`src/rtl/ecu_stream_pkg.sv`:
```
// Shared stream definitions for the ECU delay-bank datapath: sample width,
// drop-counter width and the FIFO per-cycle operation encoding.
package ecu_stream_pkg;

  localparam int ECU_SAMPLE_W   = 8;
  localparam int ECU_DROP_CNT_W = 8;

  typedef enum logic [1:0] {
    FIFO_IDLE     = 2'b00,
    FIFO_PUSH     = 2'b01,
    FIFO_POP      = 2'b10,
    FIFO_PUSH_POP = 2'b11
  } fifo_op_e;

endpackage

```
`src/rtl/fifo_ptr_ctrl.sv`:
```
// Pointer/occupancy controller for the capture FIFO: decodes push, pop and drop
// each cycle and exports write strobe plus read/write addresses.
module fifo_ptr_ctrl
  import ecu_stream_pkg::*;
#(
  parameter int DEPTH  = 16,
  parameter int ADDR_W = $clog2(DEPTH)
) (
  input  logic              CLK,
  input  logic              RESET,
  input  logic              flush,
  input  logic              push_req,
  input  logic              rd_ready,
  output logic              wr_en,
  output logic [ADDR_W-1:0] wr_addr,
  output logic [ADDR_W-1:0] rd_addr,
  output logic              drop,
  output logic [ADDR_W:0]   count,
  output logic              full,
  output logic              empty
);

  logic [ADDR_W-1:0] wr_ptr;
  logic [ADDR_W-1:0] rd_ptr;
  logic [ADDR_W:0]   count_r;
  logic              pop;
  logic              push;
  fifo_op_e          op;

  assign full  = (count_r == (ADDR_W+1)'(DEPTH));
  assign empty = (count_r == '0);

  // A pop frees a slot in the same cycle, so a full FIFO can still accept.
  // An empty FIFO never pops, so there is no write-to-read bypass.
  always_comb begin
    pop  = !empty && rd_ready;
    push = push_req && (!full || pop);
    drop = 1'b0;
    op   = FIFO_IDLE;
    if (!RESET && !flush) begin
      drop = push_req && full && !pop;
      op   = fifo_op_e'({pop, push});
    end
  end

  assign wr_en   = (op == FIFO_PUSH) || (op == FIFO_PUSH_POP);
  assign wr_addr = wr_ptr;
  assign rd_addr = rd_ptr;
  assign count   = count_r;

  always_ff @(posedge CLK) begin
    if (RESET || flush) begin
      wr_ptr  <= '0;
      rd_ptr  <= '0;
      count_r <= '0;
    end else begin
      case (op)
        FIFO_PUSH: begin
          wr_ptr  <= wr_ptr + ADDR_W'(1);
          count_r <= count_r + (ADDR_W+1)'(1);
        end
        FIFO_POP: begin
          rd_ptr  <= rd_ptr + ADDR_W'(1);
          count_r <= count_r - (ADDR_W+1)'(1);
        end
        FIFO_PUSH_POP: begin
          wr_ptr <= wr_ptr + ADDR_W'(1);
          rd_ptr <= rd_ptr + ADDR_W'(1);
        end
        default: ;
      endcase
    end
  end

endmodule

```
`src/rtl/delay_line_capture_fifo.sv`:
```
// Capture FIFO behind the delay bank: stores every DVALID word, presents it on a
// first-word fall-through ready/valid port, and counts words lost while full.
module delay_line_capture_fifo
  import ecu_stream_pkg::*;
#(
  parameter int WIDTH = ECU_SAMPLE_W,
  parameter int DEPTH = 16,
  localparam int ADDR_W = $clog2(DEPTH)
) (
  input  logic                      CLK,
  input  logic                      RESET,
  input  logic [WIDTH-1:0]          DATA_IN,
  input  logic                      DVALID_IN,
  input  logic                      FLUSH,
  input  logic                      CLR_OVERFLOW,
  input  logic                      RD_READY,
  output logic [WIDTH-1:0]          RD_DATA,
  output logic                      RD_VALID,
  output logic [ADDR_W:0]           COUNT,
  output logic                      FULL,
  output logic                      EMPTY,
  output logic                      OVERFLOW,
  output logic [ECU_DROP_CNT_W-1:0] DROP_CNT
);

  function automatic logic [ECU_DROP_CNT_W-1:0] sat_inc(input logic [ECU_DROP_CNT_W-1:0] v);
    return (&v) ? v : v + ECU_DROP_CNT_W'(1);
  endfunction

  logic              wr_en;
  logic [ADDR_W-1:0] wr_addr;
  logic [ADDR_W-1:0] rd_addr;
  logic              drop;
  logic              empty_i;
  logic [WIDTH-1:0]  mem [DEPTH];
  logic                      overflow_r;
  logic [ECU_DROP_CNT_W-1:0] drop_cnt_r;

  fifo_ptr_ctrl #(
    .DEPTH  (DEPTH),
    .ADDR_W (ADDR_W)
  ) u_ptr_ctrl (
    .CLK      (CLK),
    .RESET    (RESET),
    .flush    (FLUSH),
    .push_req (DVALID_IN),
    .rd_ready (RD_READY),
    .wr_en    (wr_en),
    .wr_addr  (wr_addr),
    .rd_addr  (rd_addr),
    .drop     (drop),
    .count    (COUNT),
    .full     (FULL),
    .empty    (empty_i)
  );

  // Storage is data-only and deliberately left unreset.
  always_ff @(posedge CLK) begin
    if (wr_en) begin
      mem[wr_addr] <= DATA_IN;
    end
  end

  // A drop in the same cycle as a clear wins: the new drop restarts the count at 1.
  always_ff @(posedge CLK) begin
    if (RESET) begin
      overflow_r <= 1'b0;
      drop_cnt_r <= '0;
    end else if (drop) begin
      overflow_r <= 1'b1;
      drop_cnt_r <= CLR_OVERFLOW ? ECU_DROP_CNT_W'(1) : sat_inc(drop_cnt_r);
    end else if (CLR_OVERFLOW) begin
      overflow_r <= 1'b0;
      drop_cnt_r <= '0;
    end
  end

  assign RD_DATA  = mem[rd_addr];
  assign RD_VALID = !empty_i;
  assign EMPTY    = empty_i;
  assign OVERFLOW = overflow_r;
  assign DROP_CNT = drop_cnt_r;

endmodule

```
`config.mk`:
```
export PLATFORM = ihp-sg13g2
export DESIGN_NAME = delay_line_capture_fifo
export DESIGN_NICKNAME = d
export VERILOG_FILES = /design/src/rtl/ecu_stream_pkg.sv /design/src/rtl/fifo_ptr_ctrl.sv /design/src/rtl/delay_line_capture_fifo.sv
export SDC_FILE = /design/constraint.sdc
export NUM_CORES = 1
export LEC_CHECK = 0
export ABC_AREA = 1
export ABC_CLOCK_PERIOD_IN_PS = 1500
export BUFFER_PORTS_ARGS = -buffer_cell sg13g2_buf_2
export CAP_MARGIN = 20
export CORE_MARGIN = 22
export CORE_UTILIZATION = 30
export DETAILED_ROUTE_END_ITERATION = 8
export GPL_TIMING_DRIVEN = 0
export PLACE_DENSITY = 0.56
export SLEW_MARGIN = 20
export SYNTH_ARGS = -nofsm -noshare
export SYNTH_HDL_FRONTEND = slang
export SYNTH_SLANG_ARGS = --single-unit
```
`constraint.sdc`:
```
create_clock -name CLK -period 1.5 [get_ports CLK]
set_clock_uncertainty 0.1 [all_clocks]
set_input_delay 0.3 -clock CLK [delete_from_list [all_inputs] [get_ports CLK]]
set_output_delay 0.3 -clock CLK [all_outputs]
set_load 0.1 [all_outputs]
```
Word-level counts from Yosys, hierarchy flattened
Memory sizes are Yosys's and may differ from the RTL's. A register that Yosys moved wholly into a read port is not among the register bits.
Cells that the tools add are included.
{"block": "op_classes", "n_addsub": 5, "multipliers": 0, "shifts": 0, "reduce_logical": 20, "n_eq_ne": 5, "div": 0, "muxes": 13, "order_cmp": 0, "bitwise_logic": 0}
{"cell": "$mux W8", "n": 4}
{"cell": "$pmux W5 S2", "n": 1}
{"cell": "$add A4 B1 Y4 const B", "n": 2}
{"cell": "$add A8 B1 Y8 const B", "n": 1}
{"cell": "$mux W4", "n": 2}
{"cell": "$reduce_and A8 Y1", "n": 1}
{"cell": "$add A5 B1 Y5 const B", "n": 1}
{"cell": "$eq A5 B5 Y1 const B", "n": 1}
{"cell": "$logic_and A1 B1 Y1", "n": 5}
{"cell": "$logic_not A1 Y1", "n": 5}
{"cell": "$logic_not A5 Y1", "n": 1}
{"cell": "$mux W1", "n": 5}
{"cell": "$sub A5 B1 Y5 const B", "n": 1}
{"cell": "$eq A2 B2 Y1 const B", "n": 2}
{"cell": "$reduce_bool A2 Y1", "n": 2}
{"cell": "$reduce_or A2 Y1", "n": 2}
{"cell": "$logic_or A1 B1 Y1", "n": 3}
{"cell": "$eq A2 B1 Y1 const B", "n": 1}
{"cell": "$mux W2", "n": 1}
{"cell": "$ne A2 B2 Y1 const B", "n": 1}
{"cell": "$reduce_and A2 Y1", "n": 1}
{"block": "totals", "register_bits": 22, "input_bits": 14, "rom_bits": 0, "ramBits": 128, "mem_count": 1, "out_inout_bits": 25, "latchBits": 0}
{"memory": "mem", "depth": 16, "width": 8, "read_ports": 1, "rd_ports_with_merged_regs": 1, "wr": 1, "line": "delay_line_capture_fifo.sv:35", "rtl": "logic [WIDTH-1:0] mem [DEPTH];"}

Longest topological paths before layout
Gate-level depths: netlist of the first run.
{"block": "logic_depth", "depth_word": 10, "depth_mapped": 13, "depth_no_buf": 13}

By module
Synthesis of the first run repeated with hierarchy kept, for this count alone.
{"block": "hier_totals", "cells_unflattened": 888, "hier_area_um2": 13673.3}
{"module": "delay_line_capture_fifo", "cells_per_inst": 792, "area_per_inst_um2": 12314.3, "instances": 1, "seq_area_each_um2": 6711.5}
{"module": "fifo_ptr_ctrl", "cells_per_inst": 96, "area_per_inst_um2": 1359.0, "instances": 1, "seq_area_each_um2": 636.9}

Least setup slack after synthesis of the first run
OpenSTA, ideal clock, no wires.
{"block": "synth_path", "kind": "register to output", "start": "reg u_ptr_ctrl.count_r[0] (netlist: u_ptr_ctrl.count[0])", "end": "out RD_VALID", "path_stages_with_launch": 5, "path_buffers": 0, "path_slack_ns": -0.401, "arrival_ns": 1.501, "cell_sequence": "dfrbpq_1 -> nor2_2 -> nand2_2 -> nor2_2 -> inv_1"}
{"block": "synth_between", "elab_chain_cells": 2}
{"element": "start, declared", "line": "fifo_ptr_ctrl.sv:25", "rtl": "logic [ADDR_W:0] count_r;"}
{"element": "start signal, assigned", "line": "fifo_ptr_ctrl.sv:60", "rtl": "count_r <= count_r + (ADDR_W+1)'(1);"}
{"element": "start signal, assigned", "line": "fifo_ptr_ctrl.sv:64", "rtl": "count_r <= count_r - (ADDR_W+1)'(1);"}
{"element": "$logic_not A5 Y1", "line": "fifo_ptr_ctrl.sv:31", "rtl": "assign empty = (count_r == '0);"}
{"element": "via EMPTY", "line": "delay_line_capture_fifo.sv:21", "rtl": "output logic EMPTY,"}
{"element": "$logic_not A1 Y1", "line": "delay_line_capture_fifo.sv:79", "rtl": "assign RD_VALID = !empty_i;"}
{"element": "end, declared", "line": "delay_line_capture_fifo.sv:18", "rtl": "output logic RD_VALID,"}
The timed path passes the listed nets, and every way through them passes these cells.

==> results of run 1 <==
==> Yosys cell counts <==
library cell    n
nand2_2        22
nor3_1         11
and2_1          6
buf_1          33
nor2b_2         2
nand2_1       174
buf_4          18
nor2b_1         3
nand4_1         2
a22oi_1         4
buf_2           1
a21o_1          1
xnor2_1         4
dfrbpq_1      154
or2_1           1
nand3_1        68
inv_1          75
inv_4           1
nor3_2          7
nor2_1         17
o21ai_1       176
a21oi_2         1
a21oi_1        55
nand2b_1       25
inv_2           2
nor2_2          6
a221oi_1        1
nand2b_2        1
tiehi           1
==> worst min-delay path by stage <==
| stage | startpoint | end | slack [ns] | cells after the start |
|---|---|---|---|---|
| 2_1_floorplan | u_ptr_ctrl.rd_addr[3] | flip-flop | 0.16 | 1 |
| 3_3_place_gp | u_ptr_ctrl.rd_addr[3] | flip-flop | 0.18 | 1 |
| 3_5_place_dp | mem[10][3] | mem[10][3] | 0.18 | 2 |
| 4_1_cts | RESET | DROP_CNT[0] | 0.04 | 4 |
| 5_1_grt | RESET | DROP_CNT[0] | 0.03 | 4 |
| 6_report | RESET | DROP_CNT[0] | 0.06 | 4 |
==> worst register-to-register path: stages, from the launching register on <==
cell and delay, ns:
dfrbpq_2 0.20, nor2_2 0.09, nand2_2 0.09, nor2_2 0.10
buf_1 0.10, nor2_2 0.05, nand2_2 0.08, nand2_2 0.08
a21oi_2 0.13, nand2_2 0.08, nand2_1 0.04, nand2b_1 0.06
nor2b_1 0.07, nor2b_1 0.04
==> layer usage <==
layer	routed length [um]	vias up	GRT usage, %
Metal5	153	-	0.0367
Metal1	-	3609	-
Metal3	15500	196	11.3
Metal4	1450	11	0.306
Metal2	18400	3203	17.4
==> flip-flops by register name, indices dropped and copies added, names as in the netlist, named ones only <==
register / flops
OVERFLOW: 1
u_ptr_ctrl.rd_addr: 4
u_ptr_ctrl.wr_addr: 4
mem: 128
u_ptr_ctrl.count: 5
DROP_CNT: 8
==> layout make-up <==
| type | instances | area [um2] |
|---|---|---|
| Fill cell | 2798 | 26000 |
| Clock buffer | 51 | 1520 |
| Buffer | 49 | 1010 |
| Inverter | 78 | 466 |
| Multi-Input combinational cell | 587 | 5240 |
| Timing Repair Buffer | 170 | 2080 |
| Tie cell | 154 | 1120 |
| Sequential cell | 154 | 7560 |
| Clock inverter | 6 | 32.7 |
==> stage by stage <==
stage / setup slack, ns / cells / total power, mW
3_5_place_dp: -0.787 / 1112 / 6.25
3_3_place_gp: -0.304 / 1063 / 6.23
6_report: -0.505 / 1249 / 10.9
2_1_floorplan: -0.247 / 1025 / 6.08
4_1_cts: -0.528 / 1195 / 11.0
5_1_grt: -0.598 / 1249 / 11.2
==> repair_timing <==
action / in CTS / in global routing
gates cloned: 0 / 0
endpoints found under the hold margin: 2 / 0
pin swaps: 31 / 35
setup endpoints to repair: 113 / 126
gates resized for setup: 111 / 39
hold buffers: 1 / 0
setup buffers: 26 / 56
==> kinds of logic (layout without fill, tap and decap cells) <==
family | Yosys count | count (layout) | share of synthesized area (%)
flops | 154 | 154 | 55.3
buf+inv | 130 | 354 | 6.92
compound gates | 238 | 238 | 16.0
simple gates | 345 | 345 | 21.3
other cells | 1 | 154 | 0.0532
xor+xnor | 4 | 4 | 0.426
==> report_power, final <==
group / internal, mW / switching [mW] / total (mW)
logic: 0.190 / 0.435 / 0.625
clock network: 3.19 / 1.46 / 4.65
registers: 5.65 / 0.0251 / 5.68
total: 9.03 / 1.92 / 10.9
==> metrics.yaml, run 1 <==
status:
  outcome: "finished, violations left"
  failed_checks: "max-fanout violations, negative setup slack"
critical_path:
  ff2ff_path_depth: 13
  worst_setup_path_start_kind: "flip-flop"
  critPathMaxStageDelay_ns: 0.25
  cp-end-kind: "output pin"
  crit_cells: 9
  critPathMaxFanout: 8
  required_ns: 1.10
  worstReg2RegEnd: "u_ptr_ctrl.count[3]"
  path_class: "reg -> out"
  crit_chain: "buf_16 -> inv_8 -> buf_4 -> buf_4 -> nand2_1 -> nand3_1 -> nand3_1 -> a22oi_1 -> buf_8"
  critPathArrivalTime_ns: 1.61
  rrSetupSlack_ns: 0.08
  critical_path.endpoint: "RD_DATA[7]"
  r2r-start: "u_ptr_ctrl.count[0]"
  critical_path.slowest_cell: "a22oi_1"
  crit_buf_inv: 5
  path_delay_family: "buffers and inverters"
clock_tree:
  max-clock-path-buffers: 3
  clock_sinks: 154
  cts_tree: "built"
  htreeDepth: 5
  clk_pin_slew_worst_paths_ns: 0.02
  clock_tree.root_cell: "buf_8"
  clk_latency_ns: 0.38
  cts_made_buffers: 49
final_layout:
  n_antenna_cell: 0
  layout_commonest_cell: "o21ai_1"
  areaGrowthSynthToFinish_pct: 39.5
  final_area_um2: 19000
  fin_util_pct: 42.3
  nets: 1257
  drive_above_1_share_pct: 20.4
  final_cell_mix: "o21ai_1 (176), nand2_1 (163), tiehi (154), dfrbpq_1 (146), buf_1 (93)"
synth:
  synth_top_area_share_pct: 55.3
  avgSynthCellArea_um2: 15.6
  yosysWarnings: 1
  seq_area_frac_synth_pct: 55.3
  ys_ff_latch: 154
  synth_cell_types: 29
  syn_inst: 872
  synth.largest_area_cell: "dfrbpq_1"
  synth_area_um2: 13600
  synthTopCellsByArea: "dfrbpq_1 (55%), o21ai_1 (12%), nand2_1 (9.3%)"
sta:
  tightestPinTransition_ns: 0.397
  final_max_slew_viol_count: 0
  setup_viol: 8
  fin_crit_sh_pct: 134
  rsz0062_at_grt: "true"
  timing.fmax_ghz: 0.499
  hold_slack_ns: 0.0615
  hold_violations: 0
  drv_fanout: 1
  layout_setup_ws_ns: -0.505
  fin_crit_ns: 2.01
  tns_ns: -3.57
  slew_headroom_pct: 84.2
drt:
  drt_pre_antenna_iters: 5
  drt-total-wl_um: 35500
  route.detailed.drc: 0
  viasPerCell: 5.62
  drt_iter0_drc: 374
  num_vias: 7019
  final_antenna_net_count: 0
  wl_per_cell_um: 28.4
power_and_ir_drop:
  power_leakage_nw: 1740
  peakVddDrop_mv: 16.0
  power.density_nw_per_um2: 576
floorplanning:
  ios: 39
  initial_utilization_pct: 30.3
  dieArea_um2: 66100
  well_tap_count: 0
  num_rows: 56
  core-area_um2: 45000
  fp.dieH_um: 257
  die_w_um: 257
placement:
  port_buffers: 38
  gp_congestion: 0.498
  place_hpwl_um: 26100
  placed_area_um2: 15900
min_path:
  hold_class: "in -> reg"
global_route:
  grt_max_degree: 17
  grt_pass1_wl_um: 50900
  first_global_vias: 6873
  gr-total-overflow: 0
  grt_use_total_pct: 7.09
  antenna_found_initial: 0
job:
  maxCapViolCount: 0
No activity file was read; power rests on OpenSTA's default activity.
==> run 2, diff against run 1 <==
--- a/config.mk
+++ b/config.mk
@@ -13,4 +13,5 @@
 export CORE_UTILIZATION = 30
 export DETAILED_ROUTE_END_ITERATION = 8
+export GPL_ROUTABILITY_DRIVEN = 0
 export GPL_TIMING_DRIVEN = 0
 export PLACE_DENSITY = 0.56
--- a/constraint.sdc
+++ b/constraint.sdc
@@ -3,3 +3,3 @@
 set_input_delay 0.3 -clock CLK [delete_from_list [all_inputs] [get_ports CLK]]
 set_output_delay 0.3 -clock CLK [all_outputs]
-set_load 0.1 [all_outputs]
+set_load 0.005 [all_outputs]
==> run 2 against run 1 <==
  * The run still ends with max-fanout violations, negative setup slack unresolved
  * Hold slack improved by 0.012 ns
  * Clock power decreased by 2%
  * First-iteration DRC count decreased by 10%
  * Via count decreased by 2.2%
  * Critical path type unchanged
  * Largest cell class unchanged
  * Largest power group unchanged
==> metrics.yaml, run 2 (same netlist as run 1, synthesis figures left out) <==
status:
  outcome: "finished, violations left"  # unchanged
  failed_checks: "max-fanout violations, negative setup slack"  # unchanged
sta:
  tightestPinTransition_ns: 0.417  # was 0.397 ns
  hold_slack_ns: 0.0736  # was 0.0615 ns
  hold_violations: 0  # unchanged
  rsz0062_at_grt: "true"  # unchanged
  final_max_slew_viol_count: 0  # unchanged
  fin_crit_ns: 1.89  # was 2.01 ns
  drv_fanout: 1  # unchanged
  layout_setup_ws_ns: -0.385  # was -0.505 ns
  setup_viol: 8  # unchanged
  slew_headroom_pct: 83.4  # was 84.2%
  tns_ns: -2.90  # was -3.57 ns
  fin_crit_sh_pct: 126  # was 134%
  timing.fmax_ghz: 0.530  # was 0.499 GHz
power_and_ir_drop:
  intPower_mw: 8.94  # was 9.03 mW
  switching_share_pct: 15.8  # was 17.5%
  power_frac_comb_pct: 3.5  # was 5.7%
  clock_power_share_pct: 43.1  # was 42.4%
  p_sw_mw: 1.68  # was 1.92 mW
  power.density_nw_per_um2: 577  # was 576 nW/um2
  peakVddDrop_mv: 17.5  # was 16.0 mV
  sequentialPowerShare_pct: 53.4  # was 51.9%
  power_leakage_nw: 1770  # was 1740 nW
placement:
  post-place-cells: 1112  # unchanged
  dp_slack_ns: -0.580  # was -0.787 ns
  place_hpwl_um: 25600  # was 26100 um
  port_buffers: 38  # unchanged
global_route:
  first_global_vias: 6718  # was 6873
  gr-total-overflow: 0  # unchanged
  grt_use_total_pct: 6.77  # was 7.09%
  grt_pass1_wl_um: 49200  # was 50900 um
  grt_max_degree: 17  # unchanged
  antenna_found_initial: 0  # unchanged
final_layout:
  largest_reg_flops: 128  # unchanged
  regArea_um2: 7560  # about the same
  multi_input_area_um2: 5220  # was 5240 um2
  num-fill-cells: 2807  # was 2798
  drive_above_1_share_pct: 19.3  # was 20.4%
  final_cell_mix: "o21ai_1 (176), nand2_1 (167), tiehi (154), dfrbpq_1 (147), inv_1 (78)"  # was o21ai_1 (176), nand2_1 (163), tiehi (154), dfrbpq_1 (146), buf_1 (93)
  areaGrowthSynthToFinish_pct: 35.0  # was 39.5%
  n_antenna_cell: 0  # unchanged
  layout_commonest_cell: "o21ai_1"  # unchanged
  nets: 1232  # was 1257
  top_register: "mem"  # unchanged
  layout.cells.non_filler: 1222  # was 1249
  fin_util_pct: 40.9  # was 42.3%
critical_path:
  critPathMaxStageDelay_ns: 0.21  # was 0.25 ns
  crit_buf_inv: 5  # unchanged
  worst_setup_path_start_kind: "flip-flop"  # unchanged
  critPathMaxFanout: 8  # unchanged
  cp-end-kind: "output pin"  # unchanged
  critical_path.slowest_cell: "dfrbpq_2"  # was a22oi_1
  path_delay_family: "simple AND/OR/NAND/NOR gates"  # was buffers and inverters
  critPathArrivalTime_ns: 1.49  # was 1.61 ns
  cp_common_cell: "buf_16"
  path_class: "reg -> out"  # unchanged
  required_ns: 1.10  # about the same
  crit_chain: "inv_4 -> buf_16 -> buf_16 -> buf_16 -> o21ai_1 -> nand3_1 -> nand3_1 -> nand2_1 -> buf_2"  # was buf_16 -> inv_8 -> buf_4 -> buf_4 -> nand2_1 -> nand3_1 -> nand3_1 -> a22oi_1 -> buf_8
floorplanning:
  core-area_um2: 45000  # unchanged
  well_tap_count: 0  # unchanged
  num_rows: 56  # unchanged
  initial_utilization_pct: 30.3  # unchanged
  dieArea_um2: 66100  # unchanged
  ios: 39  # unchanged
  die_w_um: 257  # unchanged
  fp.dieH_um: 257  # unchanged
drt:
  final_antenna_net_count: 0  # unchanged
  num_vias: 6864  # was 7019
  wl_per_cell_um: 27.8  # was 28.4 um
  drt-total-wl_um: 33900  # was 35500 um
  drt_iter0_drc: 336  # was 374
  viasPerCell: 5.62  # about the same
  drt_pre_antenna_iters: 4  # was 5
  route.detailed.drc: 0  # unchanged
clock_tree:
  clock_sinks: 154  # unchanged
  clk_latency_ns: 0.37  # was 0.38 ns
  clk_pin_slew_worst_paths_ns: 0.02  # about the same
  clock_tree.root_cell: "buf_8"  # unchanged
  cts_tree: "built"  # unchanged
  max-clock-path-buffers: 3  # unchanged
  htreeDepth: 5  # unchanged
  cts_made_buffers: 49  # unchanged
job:
  maxCapViolCount: 0  # unchanged
min_path:
  hold_class: "in -> reg"  # unchanged
[run 2: what timing repair did]
action / 4_1_cts / 5_1_grt
endpoints found under the hold margin: 2 / 0
endpoints found under the setup margin: 133 / 93
gates resized for setup: 132 / 30
pin swaps: 27 / 18
hold buffers: 1 / 0
setup buffers: 20 / 37
[run 2: worst register-to-register path: cells and delay by family, from the launching register on]
kind	cells	stage delay (ns)
buf+inv	5	0.51
simple gates	5	0.33
flops	1	0.21
compound gates	1	0.12
[run 2: through the flow]
step	area (um2)	power, mW
after detailed placement	15400	6.07
after floorplan	14700	5.91
after global placement	15100	6.05
after global routing	18400	10.9
after CTS	17900	10.7
final	18400	10.6
[run 2: final cells by class]
type	instances	area share [%]
buffer	49	4.27
multi-input combinational	587	28.4
timing repair buffer	145	9.47
clock buffer	49	8.17
sequential	154	41.1
clock inverter	6	0.177
tie	154	6.07
inverter	78	2.42
[run 2: path summary, 6_finish.rpt]
check / start / end / slack [ns] / depth (start not counted)
worst max-delay path: flip-flop / RD_DATA[3] / -0.39 / 9
worst min-delay path: RESET / DROP_CNT[0] / 0.07 / 4
worst min register to register: u_ptr_ctrl.rd_addr[3] / flip-flop / 0.18 / 1
worst max register to register: u_ptr_ctrl.count[1] / mem[12][6] / 0.08 / 11
[run 2: routing by layer]
metal | track usage (%) | vias up | wire length (um)
Metal5 | 0 | - | 19
Metal4 | 0.166 | 4 | 1290
Metal3 | 10.8 | 185 | 14700
Metal2 | 16.8 | 3114 | 17900
Metal1 | - | 3561 | -
[run 2: power groups by stage]
stage | Clock, mW | Combinational, mW | Sequential [mW]
4_1_cts | 4.64 | 0.360 | 5.68
3_3_place_gp | 0 | 0.333 | 5.72
3_5_place_dp | 0 | 0.348 | 5.72
2_1_floorplan | 0 | 0.193 | 5.71
6_report | 4.58 | 0.370 | 5.68
5_1_grt | 4.83 | 0.417 | 5.68
==> run 3, diff against run 2 <==
- ABC_CLOCK_PERIOD_IN_PS: 1500 -> 1800
- clock period: 1.5 -> 1.8 ns (I/O delays scaled with it)
==> run 3 against run 2 <==
  * The flow still finishes with violations (max-fanout violations, negative setup slack)
  * Hold slack got worse by 0.0035 ns
  * Via count decreased by 2.8%
  * Non-clock buffer count decreased by 44
  * Die area unchanged
  * Combinational power decreased by 19%
  * Critical path depth increased by 1
  * Sequential power decreased by 17%
  * Highest routed layer is now Metal4
  * Sequential cell count unchanged
  * Utilization decreased by 1.0 points
  * Routed wire length decreased by 2.6%
  * Worst setup slack improved by 0.24 ns
==> metrics.yaml, run 3 (same netlist as run 1, synthesis figures left out) <==
status:
  outcome: "finished, violations left"  # unchanged
  failed_checks: "max-fanout violations, negative setup slack"  # unchanged
critical_path:
  required_ns: 1.34  # was 1.10 ns
  critPathMaxStageDelay_ns: 0.25  # was 0.21 ns
  worst_setup_path_start_kind: "flip-flop"  # unchanged
  ff2ff_path_depth: 12  # was 11
  worstReg2RegEnd: "mem[12][6]"  # unchanged
  crit_chain: "buf_8 -> buf_16 -> buf_16 -> buf_16 -> buf_1 -> o21ai_1 -> nand3_1 -> nand3_1 -> nand2_2 -> buf_2"  # was inv_4 -> buf_16 -> buf_16 -> buf_16 -> o21ai_1 -> nand3_1 -> nand3_1 -> nand2_1 -> buf_2
  path_class: "reg -> out"  # unchanged
  rrSetupSlack_ns: 0.12  # was 0.08 ns
  crit_buf_inv: 6  # was 5
  critPathMaxFanout: 7  # was 8
  critPathArrivalTime_ns: 1.49  # about the same
  cp-end-kind: "output pin"  # unchanged
  cp_common_cell: "buf_16"  # unchanged
  r2r-start: "u_ptr_ctrl.count[0]"  # was u_ptr_ctrl.count[1]
  path_delay_family: "buffers and inverters"  # was simple AND/OR/NAND/NOR gates
  critical_path.slowest_cell: "dfrbpq_2"  # unchanged
clock_tree:
  clock_tree.root_cell: "buf_8"  # unchanged
  clk_pin_slew_worst_paths_ns: 0.02  # about the same
  clock_sinks: 154  # unchanged
  htreeDepth: 5  # unchanged
  max-clock-path-buffers: 3  # unchanged
  cts_tree: "built"  # unchanged
  cts_made_buffers: 49  # unchanged
  postCtsHoldBufs: 0  # was 1
  clk_latency_ns: 0.37  # about the same
global_route:
  grt_pass1_wl_um: 48600  # was 49200 um
  grt_max_degree: 17  # unchanged
  antenna_found_initial: 0  # unchanged
  gr-total-overflow: 0  # unchanged
  first_global_vias: 6653  # was 6718
  grt_use_total_pct: 6.69  # was 6.77%
power_and_ir_drop:
  power_frac_comb_pct: 3.4  # was 3.5%
  clock_power_share_pct: 43.2  # was 43.1%
  power.density_nw_per_um2: 493  # was 577 nW/um2
  intPower_mw: 7.45  # was 8.94 mW
  power_leakage_nw: 1790  # was 1770 nW
  p_sw_mw: 1.40  # was 1.68 mW
  switching_share_pct: 15.9  # was 15.8%
  peakVddDrop_mv: 16.1  # was 17.5 mV
  totalPowerFinal_mw: 8.85  # was 10.6 mW
  sequentialPowerShare_pct: 53.4  # about the same
final_layout:
  final_area_um2: 17900  # was 18400 um2
  num-fill-cells: 2816  # was 2807
  nets: 1188  # was 1232
  top_register: "mem"  # unchanged
  areaGrowthSynthToFinish_pct: 31.6  # was 35.0%
  n_antenna_cell: 0  # unchanged
  regArea_um2: 7550  # was 7560 um2
  layout_commonest_cell: "o21ai_1"  # unchanged
  largest_reg_flops: 128  # unchanged
  multi_input_area_um2: 5200  # was 5220 um2
  final_cell_mix: "o21ai_1 (176), nand2_1 (167), tiehi (154), dfrbpq_1 (151), inv_1 (78)"  # was o21ai_1 (176), nand2_1 (167), tiehi (154), dfrbpq_1 (147), inv_1 (78)
  drive_above_1_share_pct: 18.1  # was 19.3%
drt:
  viasPerCell: 5.66  # was 5.62
  wl_metal2_um: 17300  # was 17900 um
  drt_pre_antenna_iters: 4  # unchanged
  routed-wl-metal3_um: 14400  # was 14700 um
  wl_per_cell_um: 28.1  # was 27.8 um
  final_antenna_net_count: 0  # unchanged
  routed.top_layer: "Metal4"  # was Metal5
  route.detailed.drc: 0  # unchanged
  dr_wl_metal4_um: 1390  # was 1290 um
  drt-total-wl_um: 33100  # was 33900 um
  num_vias: 6671  # was 6864
  drt_iter0_drc: 363  # was 336
sta:
  fin_crit_ns: 1.95
  fin_crit_sh_pct: 108
  setup_viol: 8  # unchanged
  timing.fmax_ghz: 0.514
  hold_violations: 0  # unchanged
  slew_headroom_pct: 80.2  # was 83.4%
  rsz0062_at_grt: "true"  # unchanged
  tightestPinTransition_ns: 0.497  # was 0.417 ns
  layout_setup_ws_ns: -0.146  # was -0.385 ns
  drv_fanout: 1  # unchanged
  final_max_slew_viol_count: 0  # unchanged
floorplanning:
  fp.dieH_um: 257  # unchanged
  dieArea_um2: 66100  # unchanged
  well_tap_count: 0  # unchanged
  ios: 39  # unchanged
  num_rows: 56  # unchanged
  core-area_um2: 45000  # unchanged
  die_w_um: 257  # unchanged
  initial_utilization_pct: 30.3  # unchanged
min_path:
  min_from: "RESET"  # unchanged
  holdPathStages: 2  # was 4
  hold_class: "in -> reg"  # unchanged
  hold_end: "DROP_CNT[7]"  # was DROP_CNT[0]
job:
  maxCapViolCount: 0  # unchanged
placement:
  place_hpwl_um: 25600  # unchanged
  placed_area_um2: 15400  # unchanged
  port_buffers: 38  # unchanged
==> run 3: power groups by stage <==
stage               Combinational, mW  Sequential, mW  Clock (mW)
floorplan                       0.161            4.76           0
global placement                0.278            4.77           0
detailed placement              0.290            4.77           0
CTS                             0.296            4.73        3.87
global route                    0.342            4.73        4.03
finish                          0.300            4.73        3.82
==> run 3: stage by stage <==
stage / instances / hold slack [ns] / TNS [ns] / setup WS [ns] / utilization (%)
3_5_place_dp: 1112 / 0.180 / -24.62 / -0.340 / 34.3
3_3_place_gp: 1063 / 0.173 / -0.167 / -0.0363 / 33.5
5_1_grt: 1178 / 0.0481 / -1.91 / -0.277 / 39.9
4_1_cts: 1174 / 0.0439 / -1.12 / -0.154 / 39.5
6_report: 1178 / 0.0701 / -0.931 / -0.146 / 39.9
2_1_floorplan: 1025 / 0.156 / 0 / 0.419 / -
==> run 3: routing by layer <==
layer,vias to the layer above,GRT usage [%]
Metal1,3476,-
Metal2,3012,16.7
Metal3,183,10.6
Metal4,0,0.166
Metal5,-,0
==> run 3: area by class of cell <==
type / count / share of cell area, %
Clock buffer: 49 / 8.38
Buffer: 49 / 4.23
Timing Repair Buffer: 101 / 7.47
Inverter: 78 / 2.49
Sequential cell: 154 / 42.1
Clock inverter: 6 / 0.182
Tie cell: 154 / 6.23
Multi-Input combinational cell: 587 / 29.0
==> run 3: worst max path at each step <==
stage	end	slack, ns	depth (start not counted)
2_1_floorplan	mem[7][7]	0.42	8
3_3_place_gp	RD_DATA[6]	-0.04	8
3_5_place_dp	mem[14][5]	-0.34	12
4_1_cts	RD_DATA[1]	-0.15	9
5_1_grt	RD_DATA[7]	-0.28	9
6_report	RD_DATA[1]	-0.15	10
==> run 3: timing repair <==
item | CTS | global route
setup buffers | 10 | 4
endpoints found under the setup margin | 55 | 53
cloned | 0 | 0
pin swaps | 24 | 12
gates resized for setup | 113 | 16
